**src/rtl/shared_port_sched_pkg.sv**
```systemverilog
// shared_port_sched_pkg: FSM state encoding and counter width shared by the port scheduler.
package shared_port_sched_pkg;
  typedef enum logic [1:0] {IDLE, GRANT, GAP} state_e;
  localparam int CNT_W = 8;
endpackage

```
**src/rtl/shared_port_sched_rr_pick.sv**
```systemverilog
// rr_pick: combinational round-robin winner search starting at ptr, wrapping past N-1 to 0.
module rr_pick #(
  parameter int N = 8,
  localparam int IW = $clog2(N)
) (
  input  logic [N-1:0]  req,
  input  logic [IW-1:0] ptr,
  output logic [N-1:0]  onehot,
  output logic [IW-1:0] idx,
  output logic          found
);
  logic [IW-1:0] hi_idx, lo_idx;
  logic          hi_found;
  // Descending scan leaves the lowest set index overall and the lowest at-or-above ptr.
  always_comb begin
    hi_idx = '0;
    lo_idx = '0;
    hi_found = 1'b0;
    for (int j = N - 1; j >= 0; j--) begin
      if (req[j]) begin
        lo_idx = IW'(j);
        if (IW'(j) >= ptr) begin
          hi_idx = IW'(j);
          hi_found = 1'b1;
        end
      end
    end
    found = |req;
    idx = hi_found ? hi_idx : lo_idx;
    onehot = found ? N'(1) << idx : '0;
  end
endmodule

```
**src/rtl/shared_port_sched.sv**
```systemverilog
// shared_port_sched: round-robin grant of one shared port with burst cap and one-cycle release gap.
// Optional stall-timeout forced release when SHARED_PORT_SCHED_STALL_TIMEOUT_EN is defined.
module shared_port_sched
  import shared_port_sched_pkg::*;
#(
  parameter int N_REQ = 8,
  parameter int MAX_BURST = 16,
  parameter int STALL_LIMIT = 32,
  localparam int IW = $clog2(N_REQ)
) (
  input  logic             i_clk,
  input  logic             i_rst,
  input  logic [N_REQ-1:0] i_req,
  input  logic [N_REQ-1:0] i_last,
  input  logic             i_port_rdy,
  output logic [N_REQ-1:0] o_grant,
  output logic [IW-1:0]    o_grant_idx,
  output logic             o_grant_vld
);
  if (N_REQ < 2 || N_REQ > 32 || MAX_BURST < 1 || MAX_BURST > 255 ||
      STALL_LIMIT < 1 || STALL_LIMIT > 255) begin : g_bad_cfg
    $error("shared_port_sched: parameter out of range");
  end
  state_e           state_q, state_d;
  logic [IW-1:0]    rr_ptr_q, rr_ptr_d, idx_q, idx_d, pick_idx;
  logic [N_REQ-1:0] grant_q, grant_d, pick_oh;
  logic             vld_q, vld_d, pick_found, beat, rel, stall_rel;
  logic [CNT_W-1:0] beat_cnt_q, beat_cnt_d;
  rr_pick #(.N(N_REQ)) u_pick (
    .req(i_req), .ptr(rr_ptr_q), .onehot(pick_oh), .idx(pick_idx), .found(pick_found)
  );
  assign beat = vld_q & i_req[idx_q] & i_port_rdy;
`ifdef SHARED_PORT_SCHED_STALL_TIMEOUT_EN
  logic [CNT_W-1:0] stall_q, stall_d;
  logic             stalling;
  assign stalling = vld_q & i_req[idx_q] & ~i_port_rdy;
  assign stall_rel = stalling & (stall_q == CNT_W'(STALL_LIMIT - 1));
  always_comb begin
    stall_d = stall_q;
    if (state_q != GRANT) stall_d = '0;
    else if (beat) stall_d = '0;
    else if (stalling) stall_d = stall_q + 1'b1;
  end
  always_ff @(posedge i_clk) stall_q <= i_rst ? '0 : stall_d;
`else
  assign stall_rel = 1'b0;
`endif
  assign rel = (beat & (i_last[idx_q] | (beat_cnt_q == CNT_W'(MAX_BURST - 1)))) |
               ~i_req[idx_q] | stall_rel;
  always_comb begin
    state_d = state_q;
    rr_ptr_d = rr_ptr_q;
    beat_cnt_d = beat_cnt_q;
    grant_d = grant_q;
    idx_d = idx_q;
    vld_d = vld_q;
    if (state_q == GRANT) begin
      beat_cnt_d = beat_cnt_q + CNT_W'(beat);
      if (rel) begin
        state_d = GAP;
        grant_d = '0;
        idx_d = '0;
        vld_d = 1'b0;
        rr_ptr_d = (idx_q == IW'(N_REQ - 1)) ? '0 : idx_q + 1'b1;
      end
    end else if (pick_found) begin
      state_d = GRANT;
      grant_d = pick_oh;
      idx_d = pick_idx;
      vld_d = 1'b1;
      beat_cnt_d = '0;
    end else begin
      state_d = IDLE;
    end
  end
  always_ff @(posedge i_clk) begin
    if (i_rst) begin
      state_q <= IDLE;
      rr_ptr_q <= '0;
      beat_cnt_q <= '0;
      grant_q <= '0;
      idx_q <= '0;
      vld_q <= 1'b0;
    end else begin
      state_q <= state_d;
      rr_ptr_q <= rr_ptr_d;
      beat_cnt_q <= beat_cnt_d;
      grant_q <= grant_d;
      idx_q <= idx_d;
      vld_q <= vld_d;
    end
  end
  assign o_grant = grant_q;
  assign o_grant_idx = idx_q;
  assign o_grant_vld = vld_q;
endmodule

```
**config.mk**
```make
export PLATFORM = ihp-sg13g2
export DESIGN_NAME = shared_port_sched
export DESIGN_NICKNAME = d
export VERILOG_FILES = /design/src/rtl/shared_port_sched_pkg.sv /design/src/rtl/shared_port_sched_rr_pick.sv /design/src/rtl/shared_port_sched.sv
export SDC_FILE = /design/constraint.sdc
export NUM_CORES = 1
export LEC_CHECK = 0
export BUFFER_PORTS_ARGS = -buffer_cell sg13g2_buf_2
export CORE_ASPECT_RATIO = 0.6
export CORE_UTILIZATION = 45
export DETAILED_ROUTE_END_ITERATION = 16
export PLACE_DENSITY = 0.67
export SLEW_MARGIN = 20
export SYNTH_ARGS = -nofsm -noshare
export SYNTH_HDL_FRONTEND = slang
export SYNTH_SLANG_ARGS = --single-unit
export TNS_END_PERCENT = 1
```
**constraint.sdc**
```tcl
create_clock -name i_clk -period 2.26 [get_ports i_clk]
set_input_delay 0.452 -clock i_clk [delete_from_list [all_inputs] [get_ports i_clk]]
set_output_delay 0.452 -clock i_clk [all_outputs]
set_load 0.005 [all_outputs]
```
Word level (Yosys, flattened, before mapping)
Index checks and enable logic that the tools add are counted.

Register bits after elaboration: 25. Bits of input ports: 19. Output and inout port bits: 12. Logic and storage cells: 88.

Add/subtract/negate cells: 2. $lt $le $gt $ge: 8. Equal/unequal tests: 4. Shifts and indexed selects: 1. Mux-type cells: 57. Bitwise gates (word level): 6. Reduce and logical (&&, ||, !) cells: 4.

Operator list (count): two-way mux 3 bit (27); two-way mux 8 bit (5); two-way mux 1 bit (21); greater-or-equal comparator 3 bit (first input constant) (3); adder 8 x 1 -> 8 bit (1); == test 8 x 4 -> 1 bit (second input constant) (1); OR reduction 8 bit (1); left shift 1 x 3 -> 8 bit (first input constant) (1); binary-select mux 1 bit (select 3 bit) (2); greater-or-equal comparator 1 x 3 -> 1 bit (first input constant) (2); greater-or-equal comparator 2 x 3 -> 1 bit (first input constant) (2); less-than comparator 3 x 4 -> 1 bit (second input constant) (1); two-way mux 2 bit (2); AND reduction 2 bit (2); adder 3 x 1 -> 3 bit (second input constant) (1); AND 1 bit (3); == test 3 bit (second input constant) (1); == test 2 x 1 -> 1 bit (second input constant) (1); inequality test 2 bit (second input constant) (1); OR 1 bit (2); nonzero test 2 bit (1); inverter 1 bit (1).

Longest topological paths before layout
Gate-level depths: netlist of the first run.

Depth after elaboration: 19. Gate-level depth with buffers: 9. Gate-level depth less buffers: 6.

Cells and area by module
A second synthesis of the first run with hierarchy kept.

Cell total of the unflattened synthesis: 201. Area, all modules: 3215.0 um^2.

Modules (own cells, without submodules): shared_port_sched (times used 1, cells each 138, area an instance 2638.1 um^2, seq. area each 1224.7 um^2); rr_pick (times used 1, cells each 63, area an instance 576.9 um^2, seq. area each 0.0 um^2).

Worst setup path after synthesis of the first run
OpenSTA, ideal clock, no wires.

Path type: input port to flip-flop. From: input i_last[5]. To: register idx_q[0] (netlist: o_grant_idx[0]). Setup time: 131 ps. Data arrival time: 1250 ps. Data required time: 2129 ps. Slack: 879 ps. Cell stages on the path: 8. Buffers on the path: 2. Cell sequence: mux2_2 mux4_1 a21o_1 a22oi_1 buf_4 buf_8 nand3_1 o21ai_1.

Word-level cells in the longest chain between the ends: 7.

Ends and longest elaborated chain: start: declaration (RTL line shared_port_sched.sv:14) `input logic [N_REQ-1:0] i_last,`; binary-select mux 1 bit (select 3 bit) (RTL line shared_port_sched.sv:48) `assign rel = (beat & (i_last[idx_q] | (beat_cnt_q == CNT_W'(MAX_BURST - 1)))) |`; two-way mux 1 bit (not written as such) (RTL line shared_port_sched.sv:48); OR 1 bit (RTL line shared_port_sched.sv:48); AND 1 bit (RTL line shared_port_sched.sv:48); OR 1 bit (RTL line shared_port_sched.sv:48); inequality test 2 bit (no line); AND reduction 2 bit (no line); end signal: assignment (RTL line shared_port_sched.sv:89) `idx_q <= idx_d;`; end: declaration (RTL line shared_port_sched.sv:25) `logic [IW-1:0] rr_ptr_q, rr_ptr_d, idx_q, idx_d, pick_idx;`.

Every way passes these cells. The select of a mux whose other input is x is not followed. A chain may end at the register's enable or synchronous reset.

Final worst setup path of the first run
From: register idx_q[1] (netlist: o_grant_idx[1]). To: register grant_q[7] (netlist: o_grant[7]).

Word-level cells in the longest chain between the ends: 8. Elaborated cells between the ends (all ways): 12. Those cells by class: 1 x eq/ne; 4 x mux; 6 x bitwise; 1 x reduce/logical.

Ends and longest elaborated chain: binary-select mux 1 bit (select 3 bit) (RTL line shared_port_sched.sv:32, shared_port_sched.sv:49); two-way mux 1 bit (not written as such) (RTL line shared_port_sched.sv:32, shared_port_sched.sv:49); AND 1 bit (2 in a row) (RTL line shared_port_sched.sv:32) `assign beat = vld_q & i_req[idx_q] & i_port_rdy;`; AND 1 bit (RTL line shared_port_sched.sv:48); OR 1 bit * (RTL line shared_port_sched.sv:48); inequality test 2 bit (no line) *; AND reduction 2 bit (no line) *; end signal: assignment (RTL line shared_port_sched.sv:88) `grant_q <= grant_d;`; end: declaration (RTL line shared_port_sched.sv:26) `logic [N_REQ-1:0] grant_q, grant_d, pick_oh;`.

Mark *: on every way between the ends. The rest lies on a longest branch, timed or not. The select of a mux whose other input is x is not followed.

==> flow_summary.json, run 1 <==
{
  "final.min_clock_period_ps": 1720,
  "antenna_found_initial": 0,
  "startpoint_type": "flop",
  "cap_violations": 0,
  "grt_first_pass_wirelength_mm": 8.86,
  "status": "complete, no violations",
  "grt_start_max_net_pins": 9,
  "initial_core_util_pct": 46.5,
  "hold_viol": 0,
  "cp.arrival_ps": 1780,
  "hold_class": "flop to flop",
  "p_leak_nw": 194,
  "synth_area_um2": 2890,
  "grt_pass1_vias": 1525,
  "top_layer": "Metal4",
  "io_buffers": 30,
  "end_kind": "flop",
  "cts_num_sinks": 25,
  "fin_area_um2": 3330,
  "utilization_pct": 53.6,
  "metal3_length_mm": 2.90,
  "power.density_nw_per_um2": 300,
  "synth_top_area_share_pct": 42.4,
  "slew_headroom_pct": 86.2,
  "synthFlopType": "dfrbpq_1",
  "vias": 1424,
  "syn_to_final_growth_pct": 15.3,
  "syn_inst": 180,
  "wl_metal2_mm": 2.44,
  "pwr-share-seq_pct": 65.2,
  "cts_buffers": 5,
  "crit_fanout": 8,
  "die_w_um": 138,
  "max_freq_mhz": 581,
  "gp_congestion": 0.531,
  "rows": 16,
  "antenna_cells": 0,
  "ys_ff_latch": 25,
  "drv_slew": 0,
  "worst_clock_skew_ps": 5.74,
  "cp_slowest_cell": "dfrbpq_1",
  "taps": 0,
  "htree_levels": 2,
  "switching_share_pct": 20.4,
  "startpoint": "o_grant_idx[1]",
  "die_area_um2": 13400,
  "tightest_slew_ps": 347,
  "cp_top_family": "compound AO/OA/AOI/OAI gates",
  "critPathKind": "flop to flop",
  "clockBufferDepth": 2,
  "synth_commonest_cells": "dfrbpq_1 (25), o21ai_1 (19), nand3_1 (15)",
  "period_share_pct": 76.1,
  "final.fill_count": 355,
  "routedWlPerCell_um": 22.7,
  "viasPerCell": 5.93,
  "switchingPower_mw": 0.204,
  "pwr-share-clk_pct": 18.4,
  "min_from": "o_grant[3]",
  "cts_setup_buffers": 0,
  "peakVddDrop_uv": 2070,
  "cts_tree": "built",
  "ys_top_cells_by_area": "dfrbpq_1 (42%), o21ai_1 (6.0%), nand3_1 (4.7%)",
  "core_area_um2": 6210,
  "grt_util_all_layers_pct": 5.80,
  "path_cells": "mux2_2 -> mux4_1 -> a21o_1 -> a22oi_1 -> buf_1 -> nand3_1 -> o21ai_1",
  "hold_buffers": 0,
  "place_area_um2": 3240,
  "wirelength_mm": 5.45,
  "setup_viol": 0,
  "io_pins": 31,
  "route.metal4.wl_um": 114,
  "p_comb_share_pct": 16.3,
  "dp_hpwl_mm": 4.25,
  "cts_resized": 0,
  "clockRootBuffer": "buf_4",
  "p_int_mw": 0.795,
  "path_clk_slew_ps": 50,
  "rr_startpoint": "o_grant_idx[1]",
  "clk_latency_ps": 190,
  "drv_fanout": 0,
  "synth_cell_types": 32,
  "drtIter0Drc": 67,
  "yosysMostFrequentCell": "dfrbpq_1",
  "die_h_um": 97.1,
  "num-nets-final": 258,
  "drive_above_1_share_pct": 17.5,
  "drcViolationCount": 0,
  "synth_top_area_cell": "dfrbpq_1",
  "syn_area_per_cell_um2": 16.0,
  "yosys_warnings": 1,
  "crit_required_ps": 2320,
  "slowest_delay_ps": 330,
  "grt.overflow.total": 0,
  "ys_seq_area_share_pct": 42.4,
  "worst-path-buf-inv": 1,
  "fin_setup_tns_ps": 0,
  "rsz0062_at_grt": "false",
  "ant_nets": 0,
  "drtPass1Iterations": 4
}
-- cells in the final DEF, fill, tap and decap left out, types with 6 or more instances in the layout --
cell type | netlist | routed
a21o_1 | 6 | 6
a21oi_1 | 14 | 14
buf_2 | 1 | 30
dfrbpq_1 | 25 | 25
inv_1 | 9 | 12
nand2_1 | 13 | 13
nand2b_1 | 7 | 7
nand3_1 | 15 | 15
nand4_1 | 6 | 6
nor2_1 | 14 | 14
o21ai_1 | 19 | 19
or2_1 | 8 | 8
tiehi | 1 | 25
-- state kept, by name, summed over array words and instances (netlist names) --
signal / count
beat_cnt_q: 8
o_grant: 8
o_grant_idx: 3
rr_ptr_q: 3
state_q: 2
o_grant_vld: 1
-- stage by stage --
step                hold WS (ps)  worst slack (ps)  cells  power, mW
CTS                          296               516    240       1.00
global route                 317               394    240       1.04
global placement             285               453    232      0.821
finish                       290               540    240      0.999
detailed placement           283               441    232      0.821
floorplan                    275               879    204      0.784
-- logic make-up (layout without fill, tap and decap cells) --
family | after synthesis | in the layout | share of synthesized area [%]
AO/OA/AOI/OAI | 42 | 42 | 14.1
XOR/XNOR | 2 | 2 | 1.01
buffers and inverters | 15 | 51 | 5.97
flip-flops | 25 | 25 | 42.4
multiplexers | 13 | 13 | 10.6
other | 1 | 25 | 0.251
AND/OR/NAND/NOR | 82 | 82 | 25.7
-- layer usage --
layer | track usage [%] | vias to the layer above
Metal1 | - | 753
Metal2 | 12.6 | 639
Metal3 | 10.8 | 32
Metal4 | 0 | 0
Metal5 | 0 | -
-- tightest hold or removal path: stages (launching register included) --
cell	delay, ps
dfrbpq_1	180
nand3_1	40
o21ai_1	40
-- path summary, 6_finish.rpt --
| check | end | slack, ps | cells after the start |
|---|---|---|---|
| worst max-delay path | o_grant[7] | 540 | 7 |
| worst min-delay path | o_grant[3] | 290 | 2 |
| worst max register to register | o_grant[7] | 540 | 7 |
| worst min register to register | o_grant[3] | 290 | 2 |
-- power by group through the flow --
stage          logic, mW  registers [mW]  clock network (mW)
6_report           0.163           0.652               0.184
3_5_place_dp       0.161           0.660                   0
3_3_place_gp       0.161           0.660                   0
4_1_cts            0.164           0.651               0.189
5_1_grt            0.183           0.654               0.206
2_1_floorplan      0.130           0.653                   0
-- cell type report --
class	instances	area, um2	area share [%]
Clock buffer	5	72.6	2.18
Sequential cell	25	1220	36.8
Clock inverter	3	16.3	0.490
Timing Repair Buffer	34	301	9.05
Multi-Input combinational cell	139	1480	44.6
Tie cell	25	181	5.45
Inverter	9	49.0	1.47
(Power assumes the default switching activity.)
==> run 2: changes to the inputs <==
clock period = 1.72 ns   (was 2.26 ns; I/O delays follow)
==> run 2 against run 1 <==
Net effect: worst setup slack worse by 350 ps; global-route usage fell by 0.17 points; combinational power increased by 40%; cell area is 0.71% higher; non-clock buffer count up 1; sequential share of layout area down 0.26 points; routed wire length down 2.5%; utilization is 0.38 points higher; clock skew fell by 2.8 ps; critical endpoint is now o_grant[4]; largest cell class unchanged.
==> flow_summary.json, run 2 (synthesis gave the netlist of run 1 again) <==
{
  "antenna_cells": 0,
  "cts_setup_buffers": 0,
  "taps": 0,
  "final_cell_mix": "buf_2 (30), dfrbpq_1 (25), tiehi (25)",
  "gp_congestion": 0.529,
  "cp_top_family": "buffers and inverters",
  "crit_top_cell": "buf_1",
  "cap_violations": 0,
  "syn_to_final_growth_pct": 16.1,
  "cts_tree": "built",
  "rsz0062_at_grt": "false",
  "grt_pass1_vias": 1531,
  "clockRootBuffer": "buf_4",
  "die_h_um": 97.1,
  "viasPerCell": 5.92,
  "startpoint": "o_grant_idx[1]",
  "slew_headroom_pct": 89.3,
  "max_freq_mhz": 654,
  "die_w_um": 138,
  "pre_cts_slack_ps": 98.8,
  "top_layer": "Metal4",
  "hold_buffers": 0,
  "cts_resized": 0,
  "reg2reg_slack_ps": 190,
  "drtIter0Drc": 50,
  "fin_setup_tns_ps": 0,
  "setup_viol": 0,
  "io_buffers": 30,
  "crit_required_ps": 1780,
  "core_area_um2": 6210,
  "ant_nets": 0,
  "setup_ws_ps": 191,
  "metal3_length_mm": 2.81,
  "power.density_nw_per_um2": 394,
  "rr_startpoint": "o_grant_idx[1]",
  "drv_fanout": 0,
  "ff2ff_path_depth": 9,
  "crit_cells": 9,
  "cp-endpoint": "o_grant[4]",
  "tightest_slew_ps": 268,
  "slowest_delay_ps": 270,
  "route.metal4.wl_um": 63,
  "end_kind": "flop",
  "p_leak_nw": 193,
  "wirelength_mm": 5.31,
  "io_pins": 31,
  "drtPass1Iterations": 4,
  "utilization_pct": 54.0,
  "rows": 16,
  "seq_area_um2": 1220,
  "grt_start_max_net_pins": 9,
  "drive_above_1_share_pct": 17.8,
  "grt_first_pass_wirelength_mm": 8.77,
  "cts_buffers": 5,
  "cp.arrival_ps": 1590,
  "clk_latency_ps": 190,
  "vias": 1427,
  "r2r-end": "o_grant[4]",
  "die_area_um2": 13400,
  "drcViolationCount": 0,
  "multi_input_area_um2": 1480,
  "initial_core_util_pct": 46.5,
  "layout_commonest_cell": "buf_2",
  "htree_levels": 2,
  "worst_clock_skew_ps": 2.99,
  "worst-path-buf-inv": 4,
  "startpoint_type": "flop",
  "status": "complete, no violations",
  "period_share_pct": 88.9,
  "critPathKind": "flop to flop",
  "wl_metal2_mm": 2.44,
  "hold_class": "flop to flop",
  "peakVddDrop_uv": 4180,
  "drv_slew": 0,
  "hold_viol": 0,
  "final.min_clock_period_ps": 1530,
  "cp_slowest_cell": "dfrbpq_1",
  "cts_num_sinks": 25,
  "clockBufferDepth": 2,
  "final.fill_count": 355,
  "routedWlPerCell_um": 22.0,
  "grt_util_all_layers_pct": 5.63,
  "dp_hpwl_mm": 4.30,
  "num-nets-final": 259,
  "path_clk_slew_ps": 50,
  "path_cells": "buf_1 -> mux4_1 -> mux2_1 -> inv_1 -> a22oi_1 -> buf_8 -> buf_1 -> nand3_1 -> o21ai_1",
  "antenna_found_initial": 0,
  "crit_fanout": 8,
  "grt.overflow.total": 0
}
run 2: cell count changes in the layout (fill, tap and decap cells not counted):
cell / before / now
buf_8: 0 / 1
run 2: final cells by class:
cell class / count / area share, %
clock buffers: 5 / 2.16
inverters: 9 / 1.46
clock inverters: 3 / 0.487
tie cells: 25 / 5.41
repair buffers: 35 / 9.69
multi-input cells: 139 / 44.3
flip-flops and latches: 25 / 36.5
run 2: metrics by stage:
step	cell area, um2	hold slack [ps]	instances	power, mW
after floorplan	3060	275	204	1.03
after global routing	3350	308	241	1.38
after detailed placement	3260	285	233	1.09
after global placement	3260	280	233	1.09
after CTS	3350	298	241	1.33
final	3350	293	241	1.32
run 2: worst reg2reg max path: stages, from the launching register on:
cell and delay, ps:
dfrbpq_1 270, buf_1 210, mux4_1 200, mux2_1 110, inv_1 40, a22oi_1 120, buf_8 120, buf_1 170
nand3_1 110, o21ai_1 50
run 2: how the worst min path moves through the flow:
stage | startpoint | end | slack [ps] | cells past startpoint
after floorplan | o_grant[0] | o_grant[0] | 270 | 2
after global placement | o_grant[6] | o_grant[6] | 280 | 2
after detailed placement | o_grant[7] | o_grant[7] | 280 | 2
after CTS | o_grant[5] | o_grant[5] | 300 | 2
after global routing | o_grant[7] | o_grant[7] | 310 | 2
final | o_grant[5] | o_grant[5] | 290 | 2
run 2: metal layers:
layer / track usage, % / up-vias
Metal4: 0.0360 / 0
Metal2: 12.2 / 654
Metal5: 0 / -
Metal1: - / 755
Metal3: 10.5 / 18
run 2: power breakdown:
group          switching (mW)  total (mW)  internal (mW)
registers              0.0240       0.854          0.830
clock network           0.126       0.238          0.113
logic                   0.118       0.228          0.110
total                   0.268        1.32           1.05
